==> src/rtl/filter_sinc3_dec.sv <==
// -----------------------------------------------------------------------------
// filter_sinc3_dec
//
// Third-order sinc (CIC) decimator for a 1-bit sigma-delta bitstream. Runs on
// the modulator clock only and derives its own decimation strobe. Decimation
// rate is 2^L, with L taken from dec_log2 at each decimation boundary and
// clamped to [DEC_LOG2_MIN, DEC_LOG2_MAX].
//
// Build option:
//   FILTER_SINC3_SAT_EN  when defined, a full-scale sample (2^WIDTH) clamps to
//                        all ones and pulses ovf. When undefined, the sample
//                        wraps to 0 and ovf is constant 0.
//
// Ports:
//   mclkin     in   modulator clock (only clock)
//   rst_n      in   asynchronous active-low reset
//   mdata      in   modulator bitstream, sampled on rising mclkin
//   dec_log2   in   requested decimation exponent L (4 bits)
//   data       out  WIDTH-bit unsigned sample, held between updates
//   out_valid  out  one-cycle pulse when data updates with a settled sample
//   ovf        out  one-cycle pulse with out_valid when the sample was clamped
// -----------------------------------------------------------------------------
module filter_sinc3_dec #(
  parameter int WIDTH        = 16,
  parameter int DEC_LOG2_MAX = 8
) (
  input  logic             mclkin,
  input  logic             rst_n,
  input  logic             mdata,
  input  logic [3:0]       dec_log2,
  output logic [WIDTH-1:0] data,
  output logic             out_valid,
  output logic             ovf
);

  localparam int DEC_LOG2_MIN = (WIDTH + 2) / 3;
  localparam int ACC_W        = 3 * DEC_LOG2_MAX + 1;
  localparam int SH_W         = $clog2(ACC_W);
  localparam int CNT_W        = DEC_LOG2_MAX;

  localparam logic [3:0] L_MIN = 4'(DEC_LOG2_MIN);
  localparam logic [3:0] L_MAX = 4'(DEC_LOG2_MAX);

  typedef logic [ACC_W-1:0] acc_t;

  // State
  logic             d_in_q;
  acc_t             acc1_q, acc2_q, acc3_q;
  acc_t             acc3_dly_q, diff1_q, diff1_dly_q, diff2_q, diff2_dly_q;
  logic [CNT_W-1:0] cnt_q;
  logic [3:0]       l_q;
  logic             l_vld_q;   // l_q holds a loaded value (first cycle after reset uses the pin)
  logic [2:0]       settle_q;
  logic [WIDTH-1:0] data_q;
  logic             out_valid_q;
  logic             ovf_q;

  // Combinational
  logic [3:0]       l_req;
  logic [3:0]       l_cur;
  logic [CNT_W-1:0] cnt_last;
  logic             dec_stb;
  logic             l_change;
  logic             emit;
  acc_t             diff3_d;
  logic [SH_W-1:0]  sh_amt;
  logic [WIDTH-1:0] data_d;
  logic             sat;

  // NOTE: every variable written in an always_comb gets a default on entry,
  // so no path leaves it unassigned and no latch is inferred.
  always_comb begin
    l_req = dec_log2;
    if (dec_log2 < L_MIN) begin
      l_req = L_MIN;
    end else if (dec_log2 > L_MAX) begin
      l_req = L_MAX;
    end
  end

  assign l_cur    = l_vld_q ? l_q : l_req;
  assign cnt_last = ~({CNT_W{1'b1}} << l_cur);
  assign dec_stb  = (cnt_q == cnt_last);

  // A boundary that changes L restarts settling and emits nothing: the comb
  // history belongs to the old window length and would be scaled wrongly.
  assign l_change = dec_stb && (l_req != l_cur);
  assign emit     = dec_stb && !l_change && (settle_q == 3'd4);

  // Third comb stage evaluated at the strobe so the scaled sample can be
  // registered straight into data, one cycle after the strobe.
  assign diff3_d = diff2_q - diff2_dly_q;
  assign sh_amt  = SH_W'(3 * int'(l_cur) - WIDTH);

`ifdef FILTER_SINC3_SAT_EN
  acc_t s_full;
  assign s_full = diff3_d >> sh_amt;
  assign sat    = |s_full[ACC_W-1:WIDTH];
  assign data_d = sat ? '1 : s_full[WIDTH-1:0];
`else
  assign sat    = 1'b0;
  assign data_d = WIDTH'(diff3_d >> sh_amt);
`endif

  always_ff @(posedge mclkin or negedge rst_n) begin
    if (!rst_n) begin
      d_in_q      <= 1'b0;
      acc1_q      <= '0;
      acc2_q      <= '0;
      acc3_q      <= '0;
      acc3_dly_q  <= '0;
      diff1_q     <= '0;
      diff1_dly_q <= '0;
      diff2_q     <= '0;
      diff2_dly_q <= '0;
      cnt_q       <= '0;
      l_q         <= '0;
      l_vld_q     <= 1'b0;
      settle_q    <= '0;
      data_q      <= '0;
      out_valid_q <= 1'b0;
      ovf_q       <= 1'b0;
    end else begin
      d_in_q <= mdata;
      // NOTE: non-blocking assignments make each integrator add the previous
      // stage's value from before this edge, giving the pipelined cascade.
      acc1_q <= acc1_q + acc_t'(d_in_q);
      acc2_q <= acc2_q + acc1_q;
      acc3_q <= acc3_q + acc2_q;

      out_valid_q <= emit;
      ovf_q       <= emit & sat;

      if (!l_vld_q || dec_stb) begin
        l_q     <= l_req;
        l_vld_q <= 1'b1;
      end

      if (dec_stb) begin
        cnt_q       <= '0;
        acc3_dly_q  <= acc3_q;
        diff1_q     <= acc3_q - acc3_dly_q;
        diff1_dly_q <= diff1_q;
        diff2_q     <= diff1_q - diff1_dly_q;
        diff2_dly_q <= diff2_q;
        if (l_change) begin
          settle_q <= '0;
        end else if (settle_q != 3'd4) begin
          settle_q <= settle_q + 3'd1;
        end
        if (emit) begin
          data_q <= data_d;
        end
      end else begin
        cnt_q <= cnt_q + CNT_W'(1);
      end
    end
  end

  assign data      = data_q;
  assign out_valid = out_valid_q;
  assign ovf       = ovf_q;

endmodule

==> config.mk <==
export PLATFORM = ihp-sg13g2
export DESIGN_NAME = filter_sinc3_dec
export DESIGN_NICKNAME = d
export VERILOG_FILES = /design/src/rtl/filter_sinc3_dec.sv
export SDC_FILE = /design/constraint.sdc
export NUM_CORES = 1
export LEC_CHECK = 0
export BUFFER_PORTS_ARGS = -buffer_cell sg13g2_buf_2
export CAP_MARGIN = 20
export CORE_ASPECT_RATIO = 1.4
export CORE_UTILIZATION = 57
export CTS_BUF_LIST = sg13g2_buf_4 sg13g2_buf_8
export DETAILED_ROUTE_END_ITERATION = 6
export HOLD_SLACK_MARGIN = 0.06
export PLACE_DENSITY = 0.74
export SLEW_MARGIN = 25
export SYNTH_ARGS = -nofsm -noshare
export SYNTH_HDL_FRONTEND = slang
export SYNTH_SLANG_ARGS = --single-unit
==> constraint.sdc <==
create_clock -name mclkin -period 6.4 [get_ports mclkin]
set_input_delay 1.6 -clock mclkin [delete_from_list [all_inputs] [get_ports mclkin]]
set_output_delay 1.6 -clock mclkin [all_outputs]
set_load 0.1 [all_outputs]
[Word level (Yosys, flattened, before mapping)]
Index checks and enable logic that the tools add are counted.
Widths: inputs -> output; s select.
Storage, ports and cells
  register bits: 234
  output and inout port bits: 18
  word-level logic and storage cells: 49
Operators by class
  $add $sub $neg: 9
  multipliers: 1
  $lt $le $gt $ge: 2
  eq/ne operators: 4
  shifts and indexed selects: 2
  muxes and demuxes: 6
  bitwise logic cells: 1
  reduce and logical (&&, ||, !) cells: 9
Operators with widths (count)
  $sub 25x25->25: 3
  $add 25x25->25: 2
  $add 25x1->25: 1
  $shr 25x5->16: 1
  $mux 4: 3
  $add 8x1->8 const B: 1
  $eq 8x8->1: 1
  $mux 8: 1
  $not 8->8: 1
  $shl 8x4->8 const A: 1
  $mux 3: 2
  $mul 2x4->5 const A: 1
  $sub 5x5->5 const B: 1
  $gt 4x4->1 const B: 1
  $lt 4x3->1 const B: 1
  $ne 4x4->1: 1
  $reduce_and 2->1: 2
  $add 3x1->3 const B: 1
  $eq 3x3->1 const B: 1
  $logic_and 1x1->1: 3
  $ne 3x3->1 const B: 1
  $logic_not 1->1: 2
  $reduce_bool 2->1: 1
  $logic_or 1x1->1: 1

[Longest topological paths before layout]
Gate-level depths: netlist of the first run.
  depth after elaboration: 12
  depth in mapped cells: 21
  depth with buffers taken out: 17

[Least setup slack after synthesis of the first run]
Ideal clock, no wire load.
  kind: input -> register
  start point: input dec_log2[3]
  end point: register data_q[7] (netlist: data[7])
  library setup time: 126 ps
  data arrival time: 3273 ps
  slack: 3001 ps
  stages on the path: 16
  buffers on the path: 4
  cell sequence: buf_1 > inv_1 > nand4_1 > nor2_1 > a21oi_1 > buf_1 > nor2_1 > xnor2_1 > nand3b_1 > a21oi_1 > nand2_1 > or3_1 > buf_1 > inv_1 > buf_1 > mux2_1
On the way
  cells in the longest elaborated chain, start to end: 12
Ends and longest elaborated chain
  start, declared: RTL line 30  | input logic [3:0] dec_log2,
  $gt 4x4->1: RTL line 76  | end else if (dec_log2 > L_MAX) begin
  $mux 4: RTL line 76
  $mux 4 (*): RTL line 74  | if (dec_log2 < L_MIN) begin
  $mux 4: RTL line 81  | assign l_cur = l_vld_q ? l_q : l_req;
  $shl 8x4->8: RTL line 82  | assign cnt_last = ~({CNT_W{1'b1}} << l_cur);
  $not 8->8: RTL line 82
  $eq 8x8->1: RTL line 83  | assign dec_stb = (cnt_q == cnt_last);
  $logic_and 1x1->1: RTL line 87  | assign l_change = dec_stb && (l_req != l_cur);
  $logic_not 1->1: RTL line 88  | assign emit = dec_stb && !l_change && (settle_q == 3'd4);
  $logic_and 1x1->1 (*) (2 in a row): RTL line 88
  via emit: RTL line 64  | logic emit;
  $reduce_and 2->1 (no source line) (*)
  end signal, assigned: RTL line 152  | data_q <= data_d;
  end, declared: RTL line 54  | logic [WIDTH-1:0] data_q;
The timed path passes the listed nets; every way through them passes the cells marked *.
A chain may end at the register's enable or synchronous reset.

[Worst setup path in the final report of the first run]
  start point: input dec_log2[3]
  end point: register acc3_dly_q[9]
On the way
  cells in the longest elaborated chain, start to end: 7
Ends and longest elaborated chain
  $gt 4x4->1: RTL line 76
  $mux 4: RTL line 76
  $mux 4 (*): RTL line 74
  $mux 4 (*): RTL line 81
  $shl 8x4->8 (*): RTL line 82
  $not 8->8 (*): RTL line 82
  $eq 8x8->1 (*): RTL line 83
  end signal, assigned: RTL line 141  | acc3_dly_q <= acc3_q;
  end, declared: RTL line 49  | acc_t acc3_dly_q, diff1_q, diff1_dly_q, diff2_q, diff2_dly_q;
Mark *: on every way between the ends. The rest lies on a longest branch, timed or not.

==> report_table.html, run 1 <==
<table>
<tr><th>Metric</th><th>Value</th></tr>
<tr><th colspan="2">Run status</th></tr>
<tr><td>Result of the run</td><td>finished, final reports clean</td></tr>
<tr><th colspan="2">Timing</th></tr>
<tr><td>Pins Over Slew Limit</td><td>0</td></tr>
<tr><td>Max-fanout violation count</td><td>0</td></tr>
<tr><td>Worst-case clock skew</td><td>10.6 ps</td></tr>
<tr><td>Final Hold Vio Count</td><td>0</td></tr>
<tr><td>Worst-case headroom to the max-slew limit</td><td>81.0%</td></tr>
<tr><td>Post-route clock period utilization</td><td>62.9%</td></tr>
<tr><td>Accumulated negative setup slack</td><td>0 ps</td></tr>
<tr><td>Final setup violation count</td><td>0</td></tr>
<tr><td>Least-Margin Pin Slew</td><td>477 ps</td></tr>
<tr><td>Worst hold margin</td><td>283 ps</td></tr>
<tr><td>Unrepaired setup endpoints after global routing</td><td>no</td></tr>
<tr><td>Shortest clock period the worst path allows after layout</td><td>4030 ps</td></tr>
<tr><td>Peak Freq</td><td>248 MHz</td></tr>
<tr><th colspan="2">Die</th></tr>
<tr><td>Die outline height</td><td>295 um</td></tr>
<tr><td>I/O pin count</td><td>25</td></tr>
<tr><td>Row count</td><td>68</td></tr>
<tr><td>Tap Count</td><td>0</td></tr>
<tr><td>Horizontal extent of the die</td><td>221 um</td></tr>
<tr><td>Core Region</td><td>47600 um^2</td></tr>
<tr><td>Effective utilization at floorplan</td><td>57.8%</td></tr>
<tr><td>Area enclosed by the die boundary</td><td>65100 um^2</td></tr>
<tr><th colspan="2">Pwr</th></tr>
<tr><td>Worst IR drop on VDD</td><td>2090 uV</td></tr>
<tr><td>Pwr Density</td><td>134 nW/um^2</td></tr>
<tr><td>Final total power</td><td>0.00366 W</td></tr>
<tr><td>Leak</td><td>1410 nW</td></tr>
<tr><th colspan="2">Final layout</th></tr>
<tr><td># diodes</td><td>0</td></tr>
<tr><td>Proportion of layout cells with a drive suffix above 1</td><td>6.02%</td></tr>
<tr><td># nets final</td><td>1780</td></tr>
<tr><td>Layout overhead on the synthesized area</td><td>-0.772%</td></tr>
<tr><th colspan="2">Route</th></tr>
<tr><td>Number of detailed-route iterations in the first pass</td><td>5</td></tr>
<tr><td>Violation count after the first detailed-routing iteration</td><td>493</td></tr>
<tr><td>Aggregate routed wire length</td><td>37500 um</td></tr>
<tr><td>Wire length per cell after detailed routing</td><td>21.1 um</td></tr>
<tr><td>Average via count per standard cell</td><td>6.30</td></tr>
<tr><td>DRC Markers</td><td>0</td></tr>
<tr><td>Final ANT Viol Nets</td><td>0</td></tr>
<tr><td>Number of vias in the routed layout</td><td>11197</td></tr>
<tr><th colspan="2">Global route</th></tr>
<tr><td>Wire length of the first global-routing pass</td><td>62600 um</td></tr>
<tr><td>Largest net degree at the start of global routing</td><td>9</td></tr>
<tr><td>Via count of the first global-routing pass</td><td>10613</td></tr>
<tr><td>Total routing resource utilization after global routing</td><td>7.72%</td></tr>
<tr><td>Initial antenna violation count</td><td>0</td></tr>
<tr><td>Remaining global-route overflow</td><td>0</td></tr>
<tr><th colspan="2">Worst setup path</th></tr>
<tr><td>Worst path slowest cell</td><td>buf_1</td></tr>
<tr><td>CP cell instances</td><td>buf_2, inv_1, nand4_1, nor2_1, a21oi_1, nor2_1, xnor2_1, nand3b_1, a21oi_1, buf_1, buf_1, buf_1, buf_1, buf_1, buf_1, mux2_1</td></tr>
<tr><td>Critical path startpoint category</td><td>primary input</td></tr>
<tr><td>Req. time, crit path</td><td>6560 ps</td></tr>
<tr><td>Worst reg2reg endpoint</td><td>data[9]$_DFFE_PN0P_</td></tr>
<tr><td>Reg2Reg Depth</td><td>17</td></tr>
<tr><td>RR Startpoint</td><td>diff2_q[0]$_DFFE_PN0P_</td></tr>
<tr><td>Total buffers and inverters traversed by the critical path</td><td>8</td></tr>
<tr><td>Startpoint-to-endpoint class of the critical path</td><td>in -&gt; reg</td></tr>
<tr><td>Slack of the worst reg-to-reg path</td><td>3390 ps</td></tr>
<tr><td>Most used cell, CP</td><td>buf_1</td></tr>
<tr><td>Slowest cell delay on critical path</td><td>210 ps</td></tr>
<tr><td>Category of cells accounting for the largest share of critical-path delay</td><td>buffers and inverters</td></tr>
<tr><td>CP Capture Type</td><td>flip-flop</td></tr>
<tr><td>Worst path arrival time</td><td>4190 ps</td></tr>
<tr><td>Highest fanout seen on the critical path</td><td>8</td></tr>
<tr><th colspan="2">Clock network</th></tr>
<tr><td>Clock-pin slew of the registers on the worst-case setup and hold paths</td><td>30 ps</td></tr>
<tr><td>Number of sinks handled by clock tree synthesis</td><td>225</td></tr>
<tr><td>Number of CTS-inserted buffers</td><td>38</td></tr>
<tr><td>Count of cells resized by post-cts repair</td><td>0</td></tr>
<tr><td>Library cell used as clock root buffer</td><td>buf_8</td></tr>
<tr><td>Insertion delay to the later sink of the worst-skew pair</td><td>280 ps</td></tr>
<tr><td>CTS tree</td><td>done</td></tr>
<tr><td>CTS H-Tree Depth</td><td>3</td></tr>
<tr><td>Postcts setup bufs</td><td>0</td></tr>
<tr><td>Worst-case clock buffer depth</td><td>3</td></tr>
<tr><td>CTS hold repair buffers</td><td>0</td></tr>
<tr><th colspan="2">Synthesis</th></tr>
<tr><td>Register bit count reported by yosys</td><td>225</td></tr>
<tr><td>Number of warning messages in the yosys log</td><td>1</td></tr>
<tr><td>Area fraction in and, or, nand and nor cells after synthesis</td><td>19.2%</td></tr>
<tr><td>Mean cell area of the mapped netlist</td><td>15.0 um^2</td></tr>
<tr><td>Share of the synthesized area in compound gates (AO/OA/AOI/OAI)</td><td>13.5%</td></tr>
<tr><td>Top flip-flop cell by instance count after synthesis</td><td>dfrbpq_1</td></tr>
<tr><td>Cell types occupying the most area after synthesis</td><td>dfrbpq_1 40%, xnor2_1 9.1%, o21ai_1 5.2%</td></tr>
<tr><td>Synth Net Count</td><td>1839</td></tr>
<tr><td>Most used standard cell by instance count after synthesis</td><td>dfrbpq_1</td></tr>
<tr><td>Netlist cell types</td><td>44</td></tr>
<tr><td>Share of cell area taken by muxes after synthesis</td><td>5.15%</td></tr>
<tr><td>Number of cells produced by synthesis</td><td>1832</td></tr>
<tr><td>Cell area after technology mapping</td><td>27500 um^2</td></tr>
<tr><td>Sequential-to-total area share from yosys stat</td><td>40.1%</td></tr>
<tr><td>Post-synth top area cell</td><td>dfrbpq_1</td></tr>
<tr><td>Xor/xnor cell area share of the yosys netlist</td><td>12.6%</td></tr>
<tr><td>Commonest cells in the synthesized netlist</td><td>225 x dfrbpq_1, 172 x xnor2_1, 160 x buf_1</td></tr>
<tr><td>Share of the synthesized area in the top cell type</td><td>40.1%</td></tr>
<tr><td>Dominant combinational cell family by area after synthesis</td><td>simple AND/OR/NAND/NOR gates</td></tr>
<tr><th colspan="2">Run</th></tr>
<tr><td>Number of max-cap violations</td><td>0</td></tr>
<tr><th colspan="2">Min path</th></tr>
<tr><td>Startpoint of the tightest hold check path</td><td>d_in_q$_DFF_PN0_</td></tr>
<tr><td>Classification of the worst-slack hold path</td><td>reg -&gt; reg</td></tr>
<tr><td>Number of cells traversed by the worst hold path</td><td>1</td></tr>
<tr><td>Hold endpoint</td><td>acc1_q[0]$_DFF_PN0_</td></tr>
<tr><th colspan="2">Placement</th></tr>
<tr><td>Port Buffer Count</td><td>23</td></tr>
<tr><td>Weighted congestion at the end of routability-driven global placement</td><td>0.560</td></tr>
<tr><td>DP Wirelength</td><td>28600 um</td></tr>
</table>
[flip-flops by register name (all words and copies together) (netlist names), 16 cells and up]
name,count
acc1_q,24
acc2_q,24
acc3_dly_q,24
acc3_q,24
data,16
diff1_dly_q,24
diff1_q,24
diff2_dly_q,24
diff2_q,24
[how the worst max path moves through the flow]
stage,start,to,cells after the start,slack (ps)
floorplan,dec_log2[3],data[7]$_DFFE_PN0P_,16,3000
global placement,dec_log2[3],diff2_dly_q[9]$_DFFE_PN0P_,16,2170
detailed placement,dec_log2[3],diff2_dly_q[9]$_DFFE_PN0P_,16,2080
CTS,dec_log2[3],diff2_dly_q[9]$_DFFE_PN0P_,16,2390
global route,dec_log2[3],diff2_dly_q[7]$_DFFE_PN0P_,16,2170
finish,dec_log2[3],acc3_dly_q[9]$_DFFE_PN0P_,16,2370
[kinds of logic (layout without fill, tap and decap cells)]
logic type | Yosys count | after routing
muxes | 78 | 78
DFF | 225 | 225
buffers and inverters | 305 | 249
other | 2 | 2
AOI/OAI and AO/OA | 372 | 372
and+or+nand+nor | 612 | 612
xor gates and xnor gates | 238 | 238
[worst register-to-register path, stage by stage, from the launching register on]
cell      delay, ps
dfrbpq_1        200
nand2b_2        170
a21oi_2         110
or3_1           140
a221oi_1        120
o21ai_1         170
a21oi_2         140
a221oi_1        320
nor3_1          110
o21ai_1         280
a22oi_1         140
o21ai_1         150
nand3_1         140
xnor2_1         240
nor3_2           70
a221oi_1        170
mux2_1          150
mux2_1           90
[cell usage in the layout, fill, tap and decap left out, types with 6 or more instances in the layout]
master,Yosys,routed
nand3b_1,11,11
nand4_1,22,22
a21o_1,30,30
a21oi_1,120,120
nand2b_1,57,57
and2_1,32,32
nor3_1,34,34
and3_1,6,6
inv_1,80,81
a22oi_1,29,29
or3_1,7,7
nor2_2,8,8
nand2_1,140,140
nand3_1,43,43
dfrbpq_1,225,225
xor2_1,66,66
xnor2_1,172,172
mux2_1,77,77
o21ai_1,159,159
buf_8,18,41
buf_1,160,102
a221oi_1,23,23
nor4_1,8,8
nor2b_1,45,45
buf_2,30,23
a21oi_2,11,11
or2_1,20,20
nor2_1,156,156
[per-layer routing]
layer   global-route usage, %  vias up  wire (um)
Metal4                  0.729       10       2080
Metal3                   9.57      300      13000
Metal2                   22.0     4832      22400
Metal5                      0        -         12
Metal1                      -     6055          -
[final cells by class]
class / instances / area [um^2]
clock buffer: 41 / 967
timing repair buffer: 125 / 949
clock inverter: 2 / 23.6
tie: 2 / 14.5
inverter: 81 / 443
sequential: 225 / 11000
multi-input combinational: 1300 / 13900
fill: 2570 / 20300
[through the flow]
step	worst slack, ps	utilization [%]	std cells	cell area, um^2
4_1_cts	2390	57.3	1776	27300
6_report	2370	57.3	1776	27300
3_5_place_dp	2080	55.2	1733	26300
3_3_place_gp	2170	55.2	1733	26300
2_1_floorplan	3000	-	1832	27500
5_1_grt	2170	57.3	1776	27300
[power breakdown]
| part | internal, W | switching (W) |
|---|---|---|
| registers | 0.00204 | 0.0000962 |
| clock network | 0.000475 | 0.000355 |
| logic | 0.000316 | 0.000372 |
| total | 0.00283 | 0.000823 |
Note: power is estimated with default switching activity, not from simulation.
==> run 2: changes to the inputs <==
- PLACE_DENSITY: 0.74 -> 0.77
- clock period: 6.4 -> 3.66 ns (I/O delays scaled with it)
==> run 2 against run 1 <==
First-iteration DRC count increased by 38%. Core utilization rose by 0.11 points. Critical path type is now reg -> reg. Power grew 75%. Die area did not move. Largest power group unchanged. Final area rose by 0.19%. Highest routed layer unchanged. Register-to-register slack got worse by 2800 ps. Combinational power grew 76%. Routed wire length up 0.86%. Clock power up 73%. Non-clock buffer count rose by 7. Worst hold slack worse by 1.1 ps. Sequential power grew 75%.
==> report_table.html, run 2 (synthesis gave the netlist of run 1 again) <==
<table>
<tr><th>Metric</th><th>Value</th></tr>
<tr><th colspan="2">Run status</th></tr>
<tr><td>Result of the run</td><td>finished, final reports clean</td></tr>
<tr><th colspan="2">Global route</th></tr>
<tr><td>Remaining global-route overflow</td><td>0 (unchanged)</td></tr>
<tr><td>Wire length of the first global-routing pass</td><td>64200 um (+2.4%)</td></tr>
<tr><td>Via count of the first global-routing pass</td><td>10772 (+1.5%)</td></tr>
<tr><td>Metal3 track demand over resource in global routing</td><td>9.48% (-0.085 points)</td></tr>
<tr><td>Most crowded layer after global routing</td><td>Metal2</td></tr>
<tr><td>Total routing resource utilization after global routing</td><td>7.88% (+0.16 points)</td></tr>
<tr><td>Largest net degree at the start of global routing</td><td>9 (unchanged)</td></tr>
<tr><td>Initial antenna violation count</td><td>0 (unchanged)</td></tr>
<tr><td>Metal4 usage</td><td>0.783% (+0.054 points)</td></tr>
<tr><td>Metal2 Resource Use GR</td><td>22.8% (+0.78 points)</td></tr>
<tr><th colspan="2">Final layout</th></tr>
<tr><td>Filler cells</td><td>2563 (-0.27%)</td></tr>
<tr><td># nets final</td><td>1787 (+0.39%)</td></tr>
<tr><td>Highest-count cells in the layout ignoring fill and taps</td><td>225 x dfrbpq_1, 172 x xnor2_1, 159 x o21ai_1, 156 x nor2_1, 140 x nand2_1</td></tr>
<tr><td>Proportion of layout cells with a drive suffix above 1</td><td>6.06% (+0.032 points)</td></tr>
<tr><td># diodes</td><td>0 (unchanged)</td></tr>
<tr><td>Post-Layout Cell Count</td><td>1783 (+0.39%)</td></tr>
<tr><td>Layout overhead on the synthesized area</td><td>-0.581%</td></tr>
<tr><td>Leading cell type in the layout, fill and taps excluded</td><td>dfrbpq_1</td></tr>
<tr><th colspan="2">Placement</th></tr>
<tr><td>Weighted congestion at the end of routability-driven global placement</td><td>0.539 (-3.7%)</td></tr>
<tr><td>Placed Cells</td><td>1740 (+0.40%)</td></tr>
<tr><td>Post-Place Worst Slack</td><td>328 ps (-1750 ps)</td></tr>
<tr><td>DP Wirelength</td><td>29400 um (+2.7%)</td></tr>
<tr><td>Port Buffer Count</td><td>23 (unchanged)</td></tr>
<tr><th colspan="2">Timing</th></tr>
<tr><td>Final Hold Vio Count</td><td>0 (unchanged)</td></tr>
<tr><td>Least-Margin Pin Slew</td><td>458 ps (-19.4 ps)</td></tr>
<tr><td>Worst-case headroom to the max-slew limit</td><td>81.7% (+0.77 points)</td></tr>
<tr><td>Max-fanout violation count</td><td>0 (unchanged)</td></tr>
<tr><td>Post-route clock period utilization</td><td>83.2%</td></tr>
<tr><td>Worst-case clock skew</td><td>7.27 ps (-3.33 ps)</td></tr>
<tr><td>Peak Freq</td><td>328 MHz</td></tr>
<tr><td>Unrepaired setup endpoints after global routing</td><td>no</td></tr>
<tr><td>Accumulated negative setup slack</td><td>0 ps (unchanged)</td></tr>
<tr><td>Post-route setup slack</td><td>615 ps (-1760 ps)</td></tr>
<tr><td>Worst hold margin</td><td>282 ps (-1.05 ps)</td></tr>
<tr><td>Final setup violation count</td><td>0 (unchanged)</td></tr>
<tr><td>Shortest clock period the worst path allows after layout</td><td>3050 ps</td></tr>
<tr><td>Pins Over Slew Limit</td><td>0 (unchanged)</td></tr>
<tr><th colspan="2">Route</th></tr>
<tr><td>Wire length per cell after detailed routing</td><td>21.2 um (+0.46%)</td></tr>
<tr><td>Routed length on Metal3</td><td>12800 um (-1.4%)</td></tr>
<tr><td>Metal4 layer wire length in the routed design</td><td>2080 um (-0.14%)</td></tr>
<tr><td>Number of vias in the routed layout</td><td>11227 (+0.27%)</td></tr>
<tr><td>Violation count after the first detailed-routing iteration</td><td>681 (+38%)</td></tr>
<tr><td>Number of detailed-route iterations in the first pass</td><td>5 (unchanged)</td></tr>
<tr><td>DRC Markers</td><td>0 (unchanged)</td></tr>
<tr><td>Metal2 layer wirelength in the final routing</td><td>23000 um (+2.3%)</td></tr>
<tr><td>Aggregate routed wire length</td><td>37900 um (+0.86%)</td></tr>
<tr><td>Average via count per standard cell</td><td>6.30 (-0.13%)</td></tr>
<tr><td>Final ANT Viol Nets</td><td>0 (unchanged)</td></tr>
<tr><th colspan="2">Worst setup path</th></tr>
<tr><td>Slowest cell delay on critical path</td><td>290 ps (+80 ps)</td></tr>
<tr><td>RR Startpoint</td><td>acc3_q[1]$_DFF_PN0_</td></tr>
<tr><td>CP Capture Type</td><td>flip-flop</td></tr>
<tr><td>Startpoint-to-endpoint class of the critical path</td><td>reg -&gt; reg</td></tr>
<tr><td>Highest fanout seen on the critical path</td><td>5 (-3)</td></tr>
<tr><td>Req. time, crit path</td><td>3810 ps (-2750 ps)</td></tr>
<tr><td>Most used cell, CP</td><td>o21ai_1</td></tr>
<tr><td>Critical path origin</td><td>acc3_q[1]$_DFF_PN0_</td></tr>
<tr><td>CP cell instances</td><td>buf_1, or2_1, a221oi_1, a21oi_1, o21ai_1, a21oi_2, nor3_1, nor4_1, o21ai_1, nand3_1, and2_2, o21ai_1, nand2_2, a21oi_2, a21o_1, o21ai_1, o21ai_1, xnor2_1</td></tr>
<tr><td>Worst path slowest cell</td><td>o21ai_1</td></tr>
<tr><td>Slack of the worst reg-to-reg path</td><td>610 ps (-2780 ps)</td></tr>
<tr><td>Critical path startpoint category</td><td>flip-flop</td></tr>
<tr><td>Worst path arrival time</td><td>3200 ps (-990 ps)</td></tr>
<tr><th colspan="2">Die</th></tr>
<tr><td>Horizontal extent of the die</td><td>221 um (unchanged)</td></tr>
<tr><td>I/O pin count</td><td>25 (unchanged)</td></tr>
<tr><td>Row count</td><td>68 (unchanged)</td></tr>
<tr><td>Tap Count</td><td>0 (unchanged)</td></tr>
<tr><td>Effective utilization at floorplan</td><td>57.8% (unchanged)</td></tr>
<tr><td>Core Region</td><td>47600 um^2 (unchanged)</td></tr>
<tr><td>Die outline height</td><td>295 um (unchanged)</td></tr>
<tr><td>Area enclosed by the die boundary</td><td>65100 um^2 (unchanged)</td></tr>
<tr><th colspan="2">Clock network</th></tr>
<tr><td>Worst-case clock buffer depth</td><td>3 (unchanged)</td></tr>
<tr><td>Number of sinks handled by clock tree synthesis</td><td>225 (unchanged)</td></tr>
<tr><td>Clock-pin slew of the registers on the worst-case setup and hold paths</td><td>30 ps (about the same)</td></tr>
<tr><td>Number of CTS-inserted buffers</td><td>38 (unchanged)</td></tr>
<tr><td>Insertion delay to the later sink of the worst-skew pair</td><td>280 ps (about the same)</td></tr>
<tr><td>CTS hold repair buffers</td><td>0 (unchanged)</td></tr>
<tr><td>Count of cells resized by post-cts repair</td><td>0 (unchanged)</td></tr>
<tr><td>Library cell used as clock root buffer</td><td>buf_8</td></tr>
<tr><td>Postcts setup bufs</td><td>0 (unchanged)</td></tr>
<tr><td>CTS tree</td><td>done</td></tr>
<tr><td>CTS H-Tree Depth</td><td>3 (unchanged)</td></tr>
<tr><th colspan="2">Min path</th></tr>
<tr><td>Classification of the worst-slack hold path</td><td>reg -&gt; reg</td></tr>
<tr><td>Startpoint of the tightest hold check path</td><td>data[1]$_DFFE_PN0P_</td></tr>
<tr><th colspan="2">Run</th></tr>
<tr><td>Number of max-cap violations</td><td>0 (unchanged)</td></tr>
<tr><th colspan="2">Pwr</th></tr>
<tr><td>Worst IR drop on VDD</td><td>5240 uV (+150%)</td></tr>
<tr><td>Pwr Density</td><td>234 nW/um^2 (+74%)</td></tr>
<tr><td>Leak</td><td>1410 nW (about the same)</td></tr>
</table>
run 2: cell types whose count changed in the layout (fill, tap and decap cells not counted):
cell and change:
buf_2 +1, buf_1 +6
run 2: area by class of cell:
| type | instances | area (um^2) | area share (%) |
|---|---|---|---|
| clock buffer | 41 | 967 | 3.54 |
| clock inverter | 2 | 23.6 | 0.0863 |
| inverter | 81 | 443 | 1.62 |
| multi-input combinational | 1300 | 13900 | 50.7 |
| sequential | 225 | 11000 | 40.3 |
| tie | 2 | 14.5 | 0.0531 |
| timing repair buffer | 132 | 1000 | 3.66 |
run 2: worst max-delay path: cells and delay by family, from the launching register on:
| family | cells | cell delay, ps |
|---|---|---|
| compound gates | 10 | 1640 |
| xor+xnor | 1 | 110 |
| simple gates | 6 | 830 |
| buf+inv | 1 | 120 |
| flops | 1 | 210 |
run 2: final timing paths:
kind,to,cells past startpoint
max reg2reg,acc3_q[19]$_DFF_PN0_,18
max in group asynchronous,acc2_q[22]$_DFF_PN0_,5
min,data[1]$_DFFE_PN0P_,2
min reg2reg,data[1]$_DFFE_PN0P_,2
max,acc3_q[19]$_DFF_PN0_,18
min in group asynchronous,acc2_q[6]$_DFF_PN0_,2
run 2: report_power, final:
group | switching [W] | internal [W]
registers | 0.000170 | 0.00357
clock network | 0.000611 | 0.000831
logic | 0.000656 | 0.000553
total | 0.00144 | 0.00495
run 2: layer usage:
metal | part of all wire (%) | up-vias
Metal1 | - | 6090
Metal2 | 61 | 4889
Metal3 | 34 | 246
Metal4 | 5.5 | 2
Metal5 | 0.0026 | -
run 2: through the flow:
step / power (W) / utilization [%] / area, um^2
after floorplan: 0.00496 / - / 27500
after global placement: 0.00491 / 55.3 / 26400
after detailed placement: 0.00497 / 55.3 / 26400
after CTS: 0.00641 / 57.4 / 27300
after global routing: 0.00669 / 57.4 / 27300
final: 0.00639 / 57.4 / 27300
==> run 3: changes to the inputs <==
- PLACE_DENSITY: 0.77 -> 0.74
- clock period: 3.66 -> 3.03 ns (I/O delays scaled with it)
==> run 3 against run 2 <==
Highest routed layer is now Metal4. Clock power rose by 21%. Critical path depth fell by 1. Largest power group unchanged. Sequential share of layout area is 0.18 points lower.
==> report_table.html, run 3 (synthesis gave the netlist of run 1 again) <==
<table>
<tr><th>Metric</th><th>Value</th></tr>
<tr><th colspan="2">Timing</th></tr>
<tr><td>Pins Over Slew Limit</td><td>0 (unchanged)</td></tr>
<tr><td>Worst-case clock skew</td><td>7.08 ps (-0.192 ps)</td></tr>
<tr><td>Max-fanout violation count</td><td>0 (unchanged)</td></tr>
<tr><td>Shortest clock period the worst path allows after layout</td><td>2810 ps (-237 ps)</td></tr>
<tr><td>Worst hold margin</td><td>278 ps (-3.84 ps)</td></tr>
<tr><td>Least-Margin Pin Slew</td><td>375 ps (-82.8 ps)</td></tr>
<tr><td>Peak Freq</td><td>356 MHz (+8.4%)</td></tr>
<tr><td>Final setup violation count</td><td>0 (unchanged)</td></tr>
<tr><td>Post-route clock period utilization</td><td>92.7% (+9.5 points)</td></tr>
<tr><td>Unrepaired setup endpoints after global routing</td><td>no</td></tr>
<tr><td>Worst-case headroom to the max-slew limit</td><td>85.1% (+3.3 points)</td></tr>
<tr><td>Accumulated negative setup slack</td><td>0 ps (unchanged)</td></tr>
<tr><td>Final Hold Vio Count</td><td>0 (unchanged)</td></tr>
<tr><th colspan="2">Min path</th></tr>
<tr><td>Classification of the worst-slack hold path</td><td>reg -&gt; reg</td></tr>
<tr><th colspan="2">Placement</th></tr>
<tr><td>Port Buffer Count</td><td>23 (unchanged)</td></tr>
<tr><td>Weighted congestion at the end of routability-driven global placement</td><td>0.568 (+5.3%)</td></tr>
<tr><td>DP Wirelength</td><td>29700 um (+1.0%)</td></tr>
<tr><td>Instance area after placement</td><td>26400 um^2 (+0.34%)</td></tr>
<tr><th colspan="2">Clock network</th></tr>
<tr><td>CTS hold repair buffers</td><td>0 (unchanged)</td></tr>
<tr><td>Worst-case clock buffer depth</td><td>3 (unchanged)</td></tr>
<tr><td>Clock-pin slew of the registers on the worst-case setup and hold paths</td><td>30 ps (about the same)</td></tr>
<tr><td>CTS tree</td><td>done</td></tr>
<tr><td>CTS H-Tree Depth</td><td>3 (unchanged)</td></tr>
<tr><td>Count of cells resized by post-cts repair</td><td>0 (unchanged)</td></tr>
<tr><td>Library cell used as clock root buffer</td><td>buf_8</td></tr>
<tr><td>Number of CTS-inserted buffers</td><td>38 (unchanged)</td></tr>
<tr><td>Number of sinks handled by clock tree synthesis</td><td>225 (unchanged)</td></tr>
<tr><td>Insertion delay to the later sink of the worst-skew pair</td><td>280 ps (about the same)</td></tr>
<tr><th colspan="2">Pwr</th></tr>
<tr><td>Worst IR drop on VDD</td><td>3620 uV (-31%)</td></tr>
<tr><td>Final total power</td><td>0.00773 W (+21%)</td></tr>
<tr><td>Leak</td><td>1400 nW (-0.58%)</td></tr>
<tr><td>Pwr Density</td><td>281 nW/um^2 (+20%)</td></tr>
<tr><th colspan="2">Die</th></tr>
<tr><td>Area enclosed by the die boundary</td><td>65100 um^2 (unchanged)</td></tr>
<tr><td>Tap Count</td><td>0 (unchanged)</td></tr>
<tr><td>Effective utilization at floorplan</td><td>57.8% (unchanged)</td></tr>
<tr><td>Core Region</td><td>47600 um^2 (unchanged)</td></tr>
<tr><td>I/O pin count</td><td>25 (unchanged)</td></tr>
<tr><td>Row count</td><td>68 (unchanged)</td></tr>
<tr><td>Die outline height</td><td>295 um (unchanged)</td></tr>
<tr><td>Horizontal extent of the die</td><td>221 um (unchanged)</td></tr>
<tr><th colspan="2">Worst setup path</th></tr>
<tr><td>Worst path arrival time</td><td>2960 ps (-240 ps)</td></tr>
<tr><td>Critical path startpoint category</td><td>flip-flop</td></tr>
<tr><td>CP Capture Type</td><td>flip-flop</td></tr>
<tr><td>Worst path slowest cell</td><td>dfrbpq_1</td></tr>
<tr><td>Highest fanout seen on the critical path</td><td>6 (+1)</td></tr>
<tr><td>Req. time, crit path</td><td>3180 ps (-630 ps)</td></tr>
<tr><td>Most used cell, CP</td><td>o21ai_1</td></tr>
<tr><td>Slowest cell delay on critical path</td><td>240 ps (-50 ps)</td></tr>
<tr><td>CP cell instances</td><td>and2_2, a221oi_1, a21oi_1, o21ai_1, a21oi_2, nor3_1, nor4_1, o21ai_1, nand3_1, and2_2, o21ai_1, nand2_2, a21oi_2, a21o_1, o21ai_1, o21ai_1, xnor2_1</td></tr>
<tr><td>Startpoint-to-endpoint class of the critical path</td><td>reg -&gt; reg</td></tr>
<tr><th colspan="2">Route</th></tr>
<tr><td>Violation count after the first detailed-routing iteration</td><td>653 (-4.1%)</td></tr>
<tr><td>Wire length per cell after detailed routing</td><td>21.2 um (-0.26%)</td></tr>
<tr><td>Final ANT Viol Nets</td><td>0 (unchanged)</td></tr>
<tr><td>DRC Markers</td><td>0 (unchanged)</td></tr>
<tr><td>Aggregate routed wire length</td><td>38000 um (+0.41%)</td></tr>
<tr><td>Number of detailed-route iterations in the first pass</td><td>5 (unchanged)</td></tr>
<tr><td>Average via count per standard cell</td><td>6.25 (-0.70%)</td></tr>
<tr><td>Number of vias in the routed layout</td><td>11224 (-0.027%)</td></tr>
<tr><th colspan="2">Final layout</th></tr>
<tr><td>Layout Cell Area excl Fill</td><td>27500 um^2 (+0.46%)</td></tr>
<tr><td>Proportion of layout cells with a drive suffix above 1</td><td>6.80% (+0.74 points)</td></tr>
<tr><td>Highest-count cells in the layout ignoring fill and taps</td><td>225 x dfrbpq_1, 172 x xnor2_1, 159 x o21ai_1, 156 x nor2_1, 140 x nand2_1</td></tr>
<tr><td># diodes</td><td>0 (unchanged)</td></tr>
<tr><td># nets final</td><td>1799 (+0.67%)</td></tr>
<tr><td>Layout overhead on the synthesized area</td><td>-0.125%</td></tr>
<tr><td>Leading cell type in the layout, fill and taps excluded</td><td>dfrbpq_1</td></tr>
<tr><td>Filler cells</td><td>2556 (-0.27%)</td></tr>
<tr><th colspan="2">Global route</th></tr>
<tr><td>Initial antenna violation count</td><td>0 (unchanged)</td></tr>
<tr><td>Wire length of the first global-routing pass</td><td>63900 um (-0.46%)</td></tr>
<tr><td>Via count of the first global-routing pass</td><td>10741 (-0.29%)</td></tr>
<tr><td>Total routing resource utilization after global routing</td><td>7.85% (-0.037 points)</td></tr>
<tr><td>Largest net degree at the start of global routing</td><td>9 (unchanged)</td></tr>
<tr><td>Remaining global-route overflow</td><td>0 (unchanged)</td></tr>
<tr><th colspan="2">Run status</th></tr>
<tr><td>Result of the run</td><td>finished, final reports clean</td></tr>
<tr><th colspan="2">Run</th></tr>
<tr><td>Number of max-cap violations</td><td>0 (unchanged)</td></tr>
</table>
[run 3: cell count changes in the layout (fill, tap and decap cells not counted)]
| cell | change |
|---|---|
| buf_2 | +11 |
| buf_1 | -1 |
| buf_4 | +1 |
| buf_8 | +1 |
| inv_1 | -1 |
| inv_2 | +1 |
| inv_4 | +1 |
| inv_8 | -1 |
[run 3: cell type report]
type	count	area, um^2	share of cell area [%]
tie cells	2	14.5	0.0528
clock inverters	2	18.1	0.0660
clock buffers	41	967	3.52
flip-flops and latches	225	11000	40.1
repair buffers	144	1130	4.12
inverters	81	443	1.61
multi-input cells	1300	13900	50.5
[run 3: worst max-delay path: cells and delay by family, from the launching register on]
kind,cells,cell delay [ps]
compound gates,10,1470
xor+xnor,1,110
simple gates,6,870
flops,1,240
[run 3: final timing paths]
path / startpoint / endpoint / slack (ps) / depth (start not counted)
setup / recovery: acc3_q[0]$_DFF_PN0_ / acc3_q[19]$_DFF_PN0_ / 220 / 17
hold / removal: data[1]$_DFFE_PN0P_ / data[1]$_DFFE_PN0P_ / 280 / 2
setup reg to reg: acc3_q[0]$_DFF_PN0_ / acc3_q[19]$_DFF_PN0_ / 220 / 17
hold reg to reg: data[1]$_DFFE_PN0P_ / data[1]$_DFFE_PN0P_ / 280 / 2
max in group asynchronous: rst_n / l_vld_q$_DFFE_PN0P_ / 1510 / 4
min in group asynchronous: rst_n / d_in_q$_DFF_PN0_ / 890 / 2
[run 3: power by group]
group          switching [W]  internal, W
clock network       0.000740      0.00100
registers           0.000208      0.00431
logic               0.000790     0.000677
[run 3: timing repair]
item | 4_1_cts | 5_1_grt
setup buffers | 0 | 4
hold endpoints to repair | 0 | 0
endpoints found under the setup margin | 0 | 5
[run 3: through the flow]
| step | util, % | cells | worst slack (ps) |
|---|---|---|---|
| after detailed placement | 55.5 | 1748 | 224 |
| after CTS | 57.6 | 1791 | 225 |
| after global routing | 57.7 | 1795 | 4.48 |
| final | 57.7 | 1795 | 221 |
| after global placement | 55.5 | 1748 | 305 |
| after floorplan | - | 1832 | 474 |
[run 3: metal layers]
layer   global-route usage (%)  wire (um)
Metal5                       0          0
Metal4                   0.695       2170
Metal2                    22.7      23000
Metal3                    9.50      12900
